`config.mk`:
```
export PLATFORM = asap7
export DESIGN_NAME = ide_xfer_engine
export DESIGN_NICKNAME = d
export VERILOG_FILES = /design/src/rtl/ide_xfer_pkg.sv /design/src/rtl/ide_credit_counter.sv /design/src/rtl/ide_xfer_engine.sv
export SDC_FILE = /design/constraint.sdc
export NUM_CORES = 1
export LEC_CHECK = 0
export BUFFER_PORTS_ARGS = -buffer_cell BUFx4_ASAP7_75t_R
export CORE_MARGIN = 2
export CORE_UTILIZATION = 56
export CORNER = BC
export CTS_CLUSTER_SIZE = 30
export DETAILED_ROUTE_END_ITERATION = 10
export PLACE_DENSITY = 0.85
export SYNTH_ARGS = -nofsm -noshare
export SYNTH_HDL_FRONTEND = slang
export SYNTH_SLANG_ARGS = --single-unit
```
`constraint.sdc`:
```
# times in ps, capacitances in fF
create_clock -name clk -period 270 [get_ports clk]
set_input_delay 54 -clock clk [delete_from_list [all_inputs] [get_ports clk]]
set_output_delay 54 -clock clk [all_outputs]
set_load 0.5 [all_outputs]
```
`src/rtl/ide_xfer_pkg.sv`:
```
// rtl/ide_xfer_pkg.sv - shared state encoding and direction/mode constants for the IDE transfer engine
package ide_xfer_pkg;

  typedef enum logic [1:0] {
    ST_IDLE = 2'd0,
    ST_WAIT = 2'd1,
    ST_XFER = 2'd2,
    ST_DONE = 2'd3
  } xfer_state_t;

  localparam logic DIR_HOST_RD = 1'b0;
  localparam logic DIR_HOST_WR = 1'b1;
  localparam logic MODE_PIO    = 1'b0;
  localparam logic MODE_DMA    = 1'b1;

endpackage

```
`src/rtl/ide_credit_counter.sv`:
```
// rtl/ide_credit_counter.sv - saturating bank-credit counter with simultaneous inc/dec and overflow flag
module ide_credit_counter #(
  parameter int NBANKS = 4,
  parameter int CNT_W  = 3
) (
  input  logic             clk,
  input  logic             reset_,
  input  logic             clr,
  input  logic             inc,
  input  logic             dec,
  output logic [CNT_W-1:0] count,
  output logic             ovf
);

  localparam logic [CNT_W-1:0] FULL = CNT_W'(NBANKS);

  logic full;

  assign full = (count == FULL);
  // An add that would exceed NBANKS is dropped; paired with a consume it nets to zero instead.
  assign ovf  = !clr && inc && !dec && full;

  always_ff @(posedge clk) begin
    if (!reset_) begin
      count <= '0;
    end else if (clr) begin
      count <= '0;
    end else if (inc && !dec && !full) begin
      count <= count + CNT_W'(1);
    end else if (dec && !inc && count != '0) begin
      count <= count - CNT_W'(1);
    end
  end

endmodule

```
`src/rtl/ide_xfer_engine.sv`:
```
// rtl/ide_xfer_engine.sv - multi-bank, multi-block IDE data-phase engine (PIO and multiword DMA)
module ide_xfer_engine
  import ide_xfer_pkg::*;
#(
  parameter int POS_W  = 8,
  parameter int NBANKS = 4,
  parameter int BANK_W = 2
) (
  input  logic                    clk,
  input  logic                    reset_,
  input  logic                    cfg_start,
  input  logic                    cfg_dir,
  input  logic                    cfg_dma,
  input  logic [POS_W-1:0]        cfg_words,
  input  logic [7:0]              cfg_blocks,
  input  logic                    cfg_abort,
  input  logic                    credit_add,
  input  logic                    host_rd_stb,
  input  logic                    host_wr_stb,
  input  logic                    dmack_act,
  input  logic                    irq_clr,
  output logic [BANK_W+POS_W-1:0] buf_addr,
  output logic                    buf_we,
  output logic                    bsy,
  output logic                    drq,
  output logic                    dmarq,
  output logic                    block_done,
  output logic [BANK_W-1:0]       done_bank,
  output logic                    xfer_done,
  output logic                    irq,
  output logic                    err_ovr
);

  xfer_state_t       state, state_nxt;
  logic              dir_q, dma_q;
  logic [POS_W-1:0]  words_q, pos;
  logic [BANK_W-1:0] bank;
  logic [7:0]        blocks_left;
  logic              dmarq_off, err_q, irq_q;
  logic [BANK_W:0]   credits;
  logic              credit_ovf;

  logic start_ok, dir_stb, counted, blk_end, stray, more_credit;

  assign start_ok    = cfg_start && !cfg_abort && (state == ST_IDLE);
  assign dir_stb     = (dir_q == DIR_HOST_WR) ? host_wr_stb : host_rd_stb;
  assign counted     = (state == ST_XFER) && !cfg_abort && dir_stb &&
                       ((dma_q == MODE_PIO) || dmack_act);
  assign blk_end     = counted && (pos == words_q);
  assign stray       = (state != ST_XFER) && dir_stb;
  // Credits left after this block's consume, including an add landing in the same cycle.
  assign more_credit = (credits > (BANK_W+1)'(1)) || credit_add;

  ide_credit_counter #(
    .NBANKS(NBANKS),
    .CNT_W (BANK_W+1)
  ) u_credits (
    .clk   (clk),
    .reset_(reset_),
    .clr   (start_ok),
    .inc   (credit_add),
    .dec   (blk_end),
    .count (credits),
    .ovf   (credit_ovf)
  );

  always_ff @(posedge clk) begin
    if (!reset_) begin
      state <= ST_IDLE;
    end else begin
      state <= state_nxt;
    end
  end

  always_comb begin
    state_nxt = state;
    bsy       = 1'b0;
    drq       = 1'b0;
    dmarq     = 1'b0;
    xfer_done = 1'b0;
    case (state)
      ST_IDLE: begin
        if (start_ok) begin
          state_nxt = (cfg_blocks == 8'd0) ? ST_DONE : ST_WAIT;
        end
      end
      ST_WAIT: begin
        bsy = 1'b1;
        if (credits != '0) begin
          state_nxt = ST_XFER;
        end
      end
      ST_XFER: begin
        drq   = (dma_q == MODE_PIO);
        dmarq = (dma_q == MODE_DMA) && !dmarq_off;
        if (blk_end) begin
          if (blocks_left == 8'd1) begin
            state_nxt = ST_DONE;
          end else if (more_credit) begin
            state_nxt = ST_XFER;
          end else begin
            state_nxt = ST_WAIT;
          end
        end
      end
      ST_DONE: begin
        xfer_done = 1'b1;
        state_nxt = ST_IDLE;
      end
      default: state_nxt = ST_IDLE;
    endcase
    if (cfg_abort) begin
      state_nxt = ST_IDLE;
      xfer_done = 1'b0;
    end
  end

  always_ff @(posedge clk) begin
    if (!reset_) begin
      dir_q       <= DIR_HOST_RD;
      dma_q       <= MODE_PIO;
      words_q     <= '0;
      pos         <= '0;
      bank        <= '0;
      blocks_left <= '0;
      dmarq_off   <= 1'b0;
      err_q       <= 1'b0;
      irq_q       <= 1'b0;
    end else begin
      if (start_ok) begin
        dir_q       <= cfg_dir;
        dma_q       <= cfg_dma;
        words_q     <= cfg_words;
        pos         <= '0;
        bank        <= '0;
        blocks_left <= cfg_blocks;
      end else if (blk_end) begin
        pos         <= '0;
        bank        <= bank + BANK_W'(1);
        blocks_left <= blocks_left - 8'd1;
      end else if (counted) begin
        pos <= pos + POS_W'(1);
      end

      // DMARQ is withdrawn once the host acknowledges the last word, ahead of its final strobe.
      dmarq_off <= (state == ST_XFER) && !blk_end &&
                   (dmarq_off || ((dma_q == MODE_DMA) && dmack_act && (pos == words_q)));

      if (start_ok) begin
        err_q <= 1'b0;
      end else if (stray || credit_ovf) begin
        err_q <= 1'b1;
      end

      if ((state == ST_DONE) && !cfg_abort) begin
        irq_q <= 1'b1;
      end else if (irq_clr) begin
        irq_q <= 1'b0;
      end
    end
  end

  assign buf_addr   = {bank, pos};
  assign buf_we     = counted && (dir_q == DIR_HOST_WR);
  assign block_done = blk_end;
  assign done_bank  = blk_end ? bank : '0;
  assign irq        = irq_q;
  assign err_ovr    = err_q;

endmodule

```
==> results of run 1 <==
## metal layers
metal  vias to the layer above  part of all wire, %  global-route usage, %
M1                         988                    -                      -
M2                        1298                   41                  14.81
M3                         151                   44                  11.09
M4                          29                   11                  2.582
M5                           0                  4.0                  2.226
M6                           0                    0                      0
M7                           -                    0                      0
## Yosys cell counts
cell,instances
OR4x1,9
AND4x1,9
NOR3x1,1
INVx3,1
AO32x1,1
BUFx2,7
AO22x1,2
DFFHQNx1,36
INVx1,32
BUFx12f,1
OA21x2,14
BUFx6f,4
AND5x1,1
OR4x2,4
XNOR2x2,12
NAND2x1,20
OAI21x1,3
AND3x1,18
BUFx4f,1
XOR2x1,1
OA211x2,14
XOR2x2,7
AOI211x1,2
AND2x2,14
AND3x2,2
OR3x2,1
INVx4,1
XNOR2x1,1
OR5x1,3
AO221x1,1
NOR2x1,3
OR2x2,4
AO21x1,6
OR3x1,9
AOI21x1,6
AND2x4,1
## sequential cells by signal (all words and copies together) (netlist names)
name             count
u_credits.count      3
bank                 2
irq                  1
dir_q                1
err_ovr              1
blocks_left          8
state                2
dmarq_off            1
pos                  8
dma_q                1
words_q              8
## report_power, final
part           internal, W  leakage, nW  total (W)  switching, W
Clock            0.0000567        0.538   0.000128     0.0000712
Combinational    0.0000536         21.7  0.0000903     0.0000366
Sequential        0.000210         5.98   0.000218    0.00000835
Total             0.000320         28.2   0.000437      0.000116
## worst max-delay path, cell delays in order (launching register included)
cell and delay (ps):
DFFHQNx2 48, XOR2x2 21, OR4x1 27, OR4x2 37, INVx4 9, AND2x4 15, BUFx6f 11
## worst paths after layout
path | startpoint | slack (ps) | to | cells after the start
worst min register to register | dmarq_off | 42 | dmarq_off | 1
worst max-delay path | pos[5] | 5 | done_bank[0] | 6
worst min-delay path | irq_clr | 34 | irq | 3
worst max register to register | pos[5] | 35 | blocks_left[7] | 8
## cell families (layout without fill, tap and decap cells)
kind of cell / count (synthesis) / count (layout) / synth area share, %
compound gates: 49 / 49 / 17.35
simple gates: 99 / 99 / 29.37
xor+xnor: 21 / 21 / 10.69
buf+inv: 47 / 111 / 9.546
flops: 36 / 36 / 33.04
## metrics by stage
step | utilization (%) | hold WS [ps] | worst slack [ps]
floorplan | - | 38.25 | 37.74
global placement | 69.08 | 39.59 | 15.85
detailed placement | 69.08 | 40.49 | 13.38
CTS | 72.44 | 34.14 | 0.1540
global route | 72.76 | 32.22 | 0.1181
finish | 72.76 | 34.40 | 4.719
## area by class of cell
cell class / instances / area (sq um)
Inverter: 34 / 1.560
Clock buffer: 7 / 0.6707
Multi-Input combinational cell: 169 / 18.36
Fill cell: 280 / 14.80
Sequential cell: 36 / 10.53
Tap cell: 54 / 1.575
Clock inverter: 1 / 0.07290
Timing Repair Buffer: 69 / 6.765
## timing repair
item,4_1_cts,5_1_grt
setup buffers,12,0
pin swaps,2,5
cloned,0,0
resized for setup,2,5
endpoints found under the setup margin,3,2
==> reports/metrics.yaml, run 1 <==
routed_via_density: 6.665
numCtsBuffers: 5
ys_ff_latch: 36
drcViolationCount: 0
core_sq_um: 54.33
ant_nets: 0
n_antenna_cell: 0
hpwl_um: 512.7
crit_path_end_kind: "output pin"
layout-drive-gt1-share_pct: 48.73
finClkSkew_ps: 5.453
setup_viol_count_final: 0
rsz0062_at_grt: "yes"
most-common-layout-cells: "BUFx4 (44), DFFHQNx1 (34), INVx1 (32), BUFx3 (23), NAND2x1 (20)"
dieArea_sq_um: 133.0
maxCapViolations: 0
numPortBuffers: 46
yosys.area.top_type: "DFFHQNx1"
grt_pass1_vias: 2265
vias: 2466
final_area_sq_um: 39.53
hp-class: "in2reg"
worstSkewPairLatency_ps: 41
initial_core_util_pct: 58.48
wl_m2_um: 280
grt_first_pass_wirelength_mm: 1.094
die_y_um: 11.53
worst_pin_slew_ps: 57.24
min_period_ps: 265.3
synthTopCellsByArea: "DFFHQNx1 (33%), XNOR2x2 (6.1%), NAND2x1 (5.5%)"
ys_seq_area_share_pct: 33.04
cts_sinks: 36
drtIter0Drc: 62
drt_first_pass_iters: 4
setup_tns_ps: 0
required_ps: 216
wl_per_cell_um: 1.832
grt_max_degree: 26
m4_length_um: 74
power.density_nw_per_um2: 11050
postSynthCellCount: 252
crit_fanout: 4
outcome: "complete, no violations"
fin_cells: 370
vdd_ir_drop_max_mv: 2.587
yosys_warnings: 1
layout.nets: 342
syn-cell-area_sq_um: 31.77
htreeDepth: 2
period_share_pct: 98.25
row_count: 27
synth_cell_type_count: 36
routed_wirelength_um: 678
leakage_nw: 28.21
syn_nets: 279
worstPathArrival_ps: 211
crit_path_start_kind: "register"
clock.fmax_mhz: 3770
die_w_um: 11.53
syn_to_final_growth_pct: 24.41
place_area_sq_um: 37.53
synth_top_area_share_pct: 33.04
relSlewSlack_pct: 82.11
placed_cells_incl_taps: 350
setup.worst_path.class: "reg2out"
wl_m3_um: 296
path_clk_slew_ps: 29
hold_violations: 0
final_common_cell: "BUFx4"
boundaryPins: 47
synth_area_per_cell_sq_um: 0.1261
cts_tree: "built"
slew_violations: 0
gp_congestion: 0.5840
root_buffer: "BUFx2"
power_w: 0.0004366
track_usage_pct: 6.274
grt_remaining_overflow: 0
clk_path_buf_depth: 2
hold_buffers: 0
Power figures use the tool's default switching activity.
==> run 2, diff against run 1 <==
- SKIP_LAST_GASP: unset -> 1
- clock period: 270 -> 290 ps (I/O delays scaled with it)
==> reports/metrics.yaml, run 2 (synthesis gave the netlist of run 1 again) <==
dieArea_sq_um: 133.0  # unchanged
wl_m2_um: 294  # was 280 um
grt_first_pass_wirelength_mm: 1.097  # was 1.094 mm
combPwrFrac_pct: 17.3  # was 20.7%
slew_violations: 0  # unchanged
htreeDepth: 2  # unchanged
worstPathArrival_ps: 226  # was 211 ps
cts_sinks: 36  # unchanged
core_sq_um: 54.33  # unchanged
p_sw_w: 0.0001137  # was 0.0001162 W
m4_length_um: 79  # was 74 um
ant_nets: 0  # unchanged
internal_power_w: 0.0003687  # was 0.0003204 W
worstSkewPairLatency_ps: 40  # was 41 ps
grt_pass1_vias: 2185  # was 2265
utilization_pct: 73.81  # was 72.76%
relSlewSlack_pct: 82.20  # was 82.11%
setup_tns_ps: 0  # unchanged
n_fill_cell: 294  # was 280
worst_pin_slew_ps: 56.97  # was 57.24 ps
track_usage_pct: 6.207  # was 6.274%
hpwl_um: 492.7  # was 512.7 um
cts_tree: "built"  # unchanged
crit_fanout: 10  # was 4
power.density_nw_per_um2: 12030  # was 11050 nW/um^2
hold_violations: 0  # unchanged
wl_m3_um: 316  # was 296 um
min_period_ps: 284.2
maxCapViolations: 0  # unchanged
routed_wirelength_um: 709  # was 678 um
rsz0062_at_grt: "no"  # was yes
seq_power_share_pct: 42.5  # was 50.0%
clock.fmax_mhz: 3518
vias: 2520  # was 2466
drtIter0Drc: 33  # was 62
numCtsBuffers: 5  # unchanged
clkPwrFrac_pct: 40.2  # was 29.3%
n_antenna_cell: 0  # unchanged
grt_remaining_overflow: 0  # unchanged
leakage_nw: 28.75  # was 28.21 nW
numPortBuffers: 46  # unchanged
root_buffer: "BUFx2"  # unchanged
crit_path_start_kind: "register"  # unchanged
final_common_cell: "BUFx4"  # unchanged
row_count: 27  # unchanged
outcome: "complete, no violations"  # unchanged
die_y_um: 11.53  # unchanged
boundaryPins: 47  # unchanged
drcViolationCount: 0  # unchanged
vdd_ir_drop_max_mv: 4.730  # was 2.587 mV
grt_max_degree: 26  # unchanged
period_share_pct: 98.02
setup.worst_path.class: "reg2out"  # unchanged
required_ps: 232  # was 216 ps
reg_top3: "blocks_left (8), pos (8), words_q (8)"  # unchanged
crit_path_end_kind: "output pin"  # unchanged
drt_first_pass_iters: 4  # unchanged
hold_buffers: 0  # unchanged
routed_via_density: 6.792  # was 6.665
finClkSkew_ps: 3.377  # was 5.453 ps
hp-class: "in2reg"  # unchanged
gp_congestion: 0.5707  # was 0.5840
layout-drive-gt1-share_pct: 49.84  # was 48.73%
wl_per_cell_um: 1.911  # was 1.832 um
setup_viol_count_final: 0  # unchanged
switching_share_pct: 23.56  # was 26.60%
most-common-layout-cells: "BUFx4 (46), INVx1 (32), DFFHQNx1 (31), BUFx3 (24), NAND2x1 (20)"  # was BUFx4 (44), DFFHQNx1 (34), INVx1 (32), BUFx3 (23), NAND2x1 (20)
die_w_um: 11.53  # unchanged
clk_path_buf_depth: 2  # unchanged
syn_to_final_growth_pct: 26.20  # was 24.41%
path_clk_slew_ps: 28  # was 29 ps
layout.nets: 343  # was 342
initial_core_util_pct: 58.48  # unchanged
run 2: cell types whose count changed in the layout (fill, tap and decap cells not counted), sizes merged:
cell  before  now
INV       35   34
BUF       76   78
run 2: layout make-up:
| class | count | area, sq um | area share (%) |
|---|---|---|---|
| Multi-Input combinational cell | 169 | 18.24 | 45.49 |
| Clock buffer | 8 | 1.356 | 3.382 |
| Sequential cell | 36 | 10.57 | 26.36 |
| Tap cell | 54 | 1.575 | 3.927 |
| Timing Repair Buffer | 70 | 6.794 | 16.95 |
| Inverter | 34 | 1.560 | 3.891 |
run 2: layer usage:
metal	share of wire (%)	GRT usage (%)	vias to the layer above
M1	-	-	990
M2	41	15.37	1317
M3	45	10.77	190
M4	11	2.434	23
M5	2.5	1.769	0
M6	0	0	0
M7	0	0	-
run 2: what timing repair did:
item	CTS	global route
endpoints found under the setup margin	2	2
resized for setup	4	1
setup buffers	6	11
run 2: power by group through the flow:
stage / logic, W / registers [W] / clock network [W]
2_1_floorplan: 0.0000575 / 0.000211 / 0
3_3_place_gp: 0.0000756 / 0.000212 / 0
3_5_place_dp: 0.0000760 / 0.000213 / 0
4_1_cts: 0.0000783 / 0.000205 / 0.000194
5_1_grt: 0.0000865 / 0.000205 / 0.000200
6_report: 0.0000835 / 0.000205 / 0.000194
run 2: worst max-delay path, cell delays in order (launching register included):
cell	delay (ps)
DFFHQNx1	50
XOR2x2	23
OR4x1	27
OR4x2	37
INVx4	11
AND2x2	18
BUFx4	17
run 2: final timing paths:
check	endpoint	cells after the start	from	slack, ps
max	done_bank[0]	6	words_q[7]	6
min	irq	3	irq_clr	39
max reg2reg	blocks_left[5]	7	words_q[7]	56
min reg2reg	dmarq_off	1	dmarq_off	41
run 2: per-stage QoR:
| step | worst slack [ps] | std cells | hold slack, ps | instance area [sq um] | total power (W) |
|---|---|---|---|---|---|
| 2_1_floorplan | 53.74 | 252 | 38.25 | 31.77 | 0.0002687 |
| 3_3_place_gp | 27.85 | 346 | 39.74 | 37.18 | 0.0002881 |
| 3_5_place_dp | 26.19 | 346 | 40.39 | 37.18 | 0.0002886 |
| 4_1_cts | 1.095 | 360 | 38.76 | 39.12 | 0.0004769 |
| 5_1_grt | 0.4991 | 371 | 37.77 | 40.10 | 0.0004918 |
| 6_report | 5.751 | 371 | 39.47 | 40.10 | 0.0004825 |
==> run 3, diff against run 2 <==
- CORE_MARGIN: 2 -> 0.5
- PLACE_DENSITY: 0.85 -> 0.86
- SETUP_SLACK_MARGIN: unset -> 50.0
- SYNTH_HIERARCHICAL: unset -> 1
- SYNTH_MINIMUM_KEEP_SIZE: unset -> 0
==> reports/metrics.yaml, run 3 <==
outcome: "complete, no violations"  # unchanged
cp_top_family: "simple AND/OR/NAND/NOR gates"  # unchanged
fin_cells: 375  # was 371
syn-cell-area_sq_um: 30.91  # was 31.77 sq um
synth_area_per_cell_sq_um: 0.1236  # was 0.1261 sq um
syn_to_final_growth_pct: 30.00  # was 26.20%
ys_ff_latch: 36  # unchanged
path_depth: 5  # was 6
clock.fmax_mhz: 3750  # was 3518 MHz
path_buf_inv: 1  # was 2
placed_cells_incl_taps: 342  # was 346
clk_path_buf_depth: 2  # unchanged
grt_remaining_overflow: 0  # unchanged
initial_core_util_pct: 57.73  # was 58.48%
boundaryPins: 47  # unchanged
slew_violations: 0  # unchanged
crit_end: "done_bank[0]"  # unchanged
dieArea_sq_um: 71.05  # was 133.0 sq um
ys_seq_area_share_pct: 33.96  # was 33.04%
use_m2_pct: 24.40  # was 15.37%
gp_congestion: 0.5364  # was 0.5707
drtIter0Drc: 22  # was 33
hold_violations: 0  # unchanged
wl_per_cell_um: 1.640  # was 1.911 um
crit_path_start_kind: "register"  # unchanged
synthMostInstantiatedCell: "DFFHQNx1"  # unchanged
synthArstFlopShare_pct: 0  # unchanged
min_period_ps: 266.6  # was 284.2 ps
cts_sinks: 36  # unchanged
vdd_ir_drop_max_mv: 2.660  # was 4.730 mV
timing.rr.end: "err_ovr"  # was blocks_left[5]
hold_buffers: 0  # unchanged
synth_top_area_share_pct: 33.96  # was 33.04%
crit_path_end_kind: "output pin"  # unchanged
place_area_sq_um: 36.54  # was 37.18 sq um
worst_path_largest_cell_delay_ps: 48  # was 50 ps
reg2reg_setup_slack_ps: 37  # was 56 ps
synth_commonest_cells: "DFFHQNx1 (36), INVx1 (31), NAND2x1 (20), OA211x2 (20), OA21x2 (18)"  # was DFFHQNx1 (36), INVx1 (32), NAND2x1 (20)
synthTopCellsByArea: "DFFHQNx1 (34%), OA211x2 (7.5%), OA21x2 (5.9%)"  # was DFFHQNx1 (33%), XNOR2x2 (6.1%), NAND2x1 (5.5%)
routed_via_density: 6.589  # was 6.792
hp-class: "in2reg"  # unchanged
power_w: 0.0004531  # was 0.0004825 W
yosys_warnings: 33  # was 1
numPortBuffers: 46  # unchanged
numCtsBuffers: 5  # unchanged
die_y_um: 8.429  # was 11.53 um
row_count: 27  # unchanged
setup_viol_count_final: 0  # unchanged
grtUsagem4_pct: 2.826  # was 2.434%
grt_first_pass_wirelength_mm: 1.015  # was 1.097 mm
synth_cell_type_count: 32  # was 36
grt_max_degree: 35  # was 26
required_ps: 232  # about the same
track_usage_pct: 11.53  # was 6.207%
cp_slowest_cell: "DFFHQNx2"  # was DFFHQNx1
reg2regPathDepth: 13  # was 7
worstPathArrival_ps: 209  # was 226 ps
reg_top3: "blocks_left (8), pos (8), words_q (8)"  # unchanged
maxCapViolations: 0  # unchanged
layout.nets: 347  # was 343
final_area_sq_um: 40.18  # was 40.10 sq um
rsz0062_at_grt: "yes"  # was no
layout-drive-gt1-share_pct: 54.21  # was 49.84%
core_sq_um: 53.54  # was 54.33 sq um
relSlewSlack_pct: 79.83  # was 82.20%
grt_pass1_vias: 2310  # was 2185
final_common_cell: "BUFx4"  # unchanged
htreeDepth: 2  # unchanged
vias: 2471  # was 2520
worstSkewPairLatency_ps: 40  # about the same
die_w_um: 8.429  # was 11.53 um
path_cells: "XOR2x2 -> OR4x1 -> OR4x2 -> NOR2x1 -> BUFx4f"  # was XOR2x2 -> OR4x1 -> OR4x2 -> INVx4 -> AND2x2 -> BUFx4
postSynthCellCount: 250  # was 252
r2r-start: "pos[0]"  # was words_q[7]
finClkSkew_ps: 3.845  # was 3.377 ps
ant_nets: 0  # unchanged
power.density_nw_per_um2: 11270  # was 12030 nW/um^2
routed_wirelength_um: 615  # was 709 um
period_share_pct: 91.94  # was 98.02%
setup_tns_ps: 0  # unchanged
drt_first_pass_iters: 2  # was 4
critical_path.startpoint: "pos[2]"  # was words_q[7]
yosys.area.top_type: "DFFHQNx1"  # unchanged
drcViolationCount: 0  # unchanged
most-common-layout-cells: "BUFx4 (43), DFFHQNx1 (34), INVx1 (27), BUFx3 (26)"  # was BUFx4 (46), INVx1 (32), DFFHQNx1 (31), BUFx3 (24), NAND2x1 (20)
leakage_nw: 29.70  # was 28.75 nW
ys.flop_type: "DFFHQNx1"  # unchanged
n_antenna_cell: 0  # unchanged
use_m3_pct: 25.27  # was 10.77%
setup.worst_path.class: "reg2out"  # unchanged
syn_nets: 277  # was 279
crit_fanout: 4  # was 10
top_usage_layer: "M3"  # was M2
worst_pin_slew_ps: 64.56  # was 56.97 ps
hpwl_um: 421.7  # was 492.7 um
path_clk_slew_ps: 28  # about the same
root_buffer: "BUFx2"  # unchanged
cts_tree: "built"  # unchanged
[run 3: changes by cell type in the layout (fill, tap and decap cells not counted), sizes merged, moves of 5 or more]
| cell | before | now |
|---|---|---|
| NOR2 | 3 | 10 |
| XNOR2 | 13 | 5 |
| AND2 | 15 | 10 |
| OA211 | 14 | 20 |
| OR4 | 13 | 7 |
| BUF | 78 | 84 |
[run 3: power breakdown]
group / switching [W] / internal [W] / total [W]
Sequential: 0.00000951 / 0.000198 / 0.000207
Clock: 0.0000668 / 0.0000782 / 0.000145
Combinational: 0.0000415 / 0.0000594 / 0.000101
[run 3: final cells by class]
| class | instances | area, sq um |
|---|---|---|
| multi-input cells | 164 | 17.50 |
| fillers | 247 | 13.36 |
| flip-flops and latches | 36 | 10.53 |
| repair buffers | 76 | 7.742 |
| inverters | 37 | 1.895 |
| well taps | 54 | 1.575 |
| clock buffers | 8 | 0.9477 |
[run 3: kinds of logic (layout without fill, tap and decap cells)]
logic type | Yosys count | count (layout) | share of synthesized area, %
XOR/XNOR | 16 | 16 | 8.302
buffers and inverters | 50 | 121 | 9.858
AND/OR/NAND/NOR | 96 | 96 | 29.20
AO/OA/AOI/OAI | 52 | 52 | 18.68
flip-flops | 36 | 36 | 33.96
[run 3: worst min-delay path, cell delays in order]
cell    delay [ps]
BUFx4           14
NOR2x1           6
OA21x2          16
[run 3: through the flow]
stage          setup slack (ps)  hold slack, ps  util (%)
3_3_place_gp              26.90           45.93     68.25
4_1_cts                   21.68           41.48     73.97
2_1_floorplan             46.47           44.43         -
3_5_place_dp              23.98           46.50     68.25
5_1_grt                   17.60           39.48     75.05
6_report                  23.36           41.77     75.05
[run 3: how the worst min path moves through the flow]
stage | from | to | cells past startpoint | slack, ps
final | irq_clr | irq | 3 | 42
after global placement | dmarq_off | dmarq_off | 2 | 46
after CTS | cfg_words[5] | words_q[5] | 2 | 41
after floorplan | dmarq_off | dmarq_off | 2 | 44
after global routing | cfg_words[6] | words_q[6] | 2 | 39
after detailed placement | dmarq_off | dmarq_off | 2 | 46
[run 3: per-layer routing]
metal / vias to the layer above / routed length (um)
M2: 1283 / 219
M5: 0 / 17
M6: 0 / 0
M7: - / 0
M1: 992 / -
M3: 166 / 324
M4: 30 / 54
[run 3: repair_timing]
item,CTS,global route
pin swaps,6,5
cloned,0,0
setup buffers,20,5
gates resized for setup,11,7
setup endpoints to repair,9,6
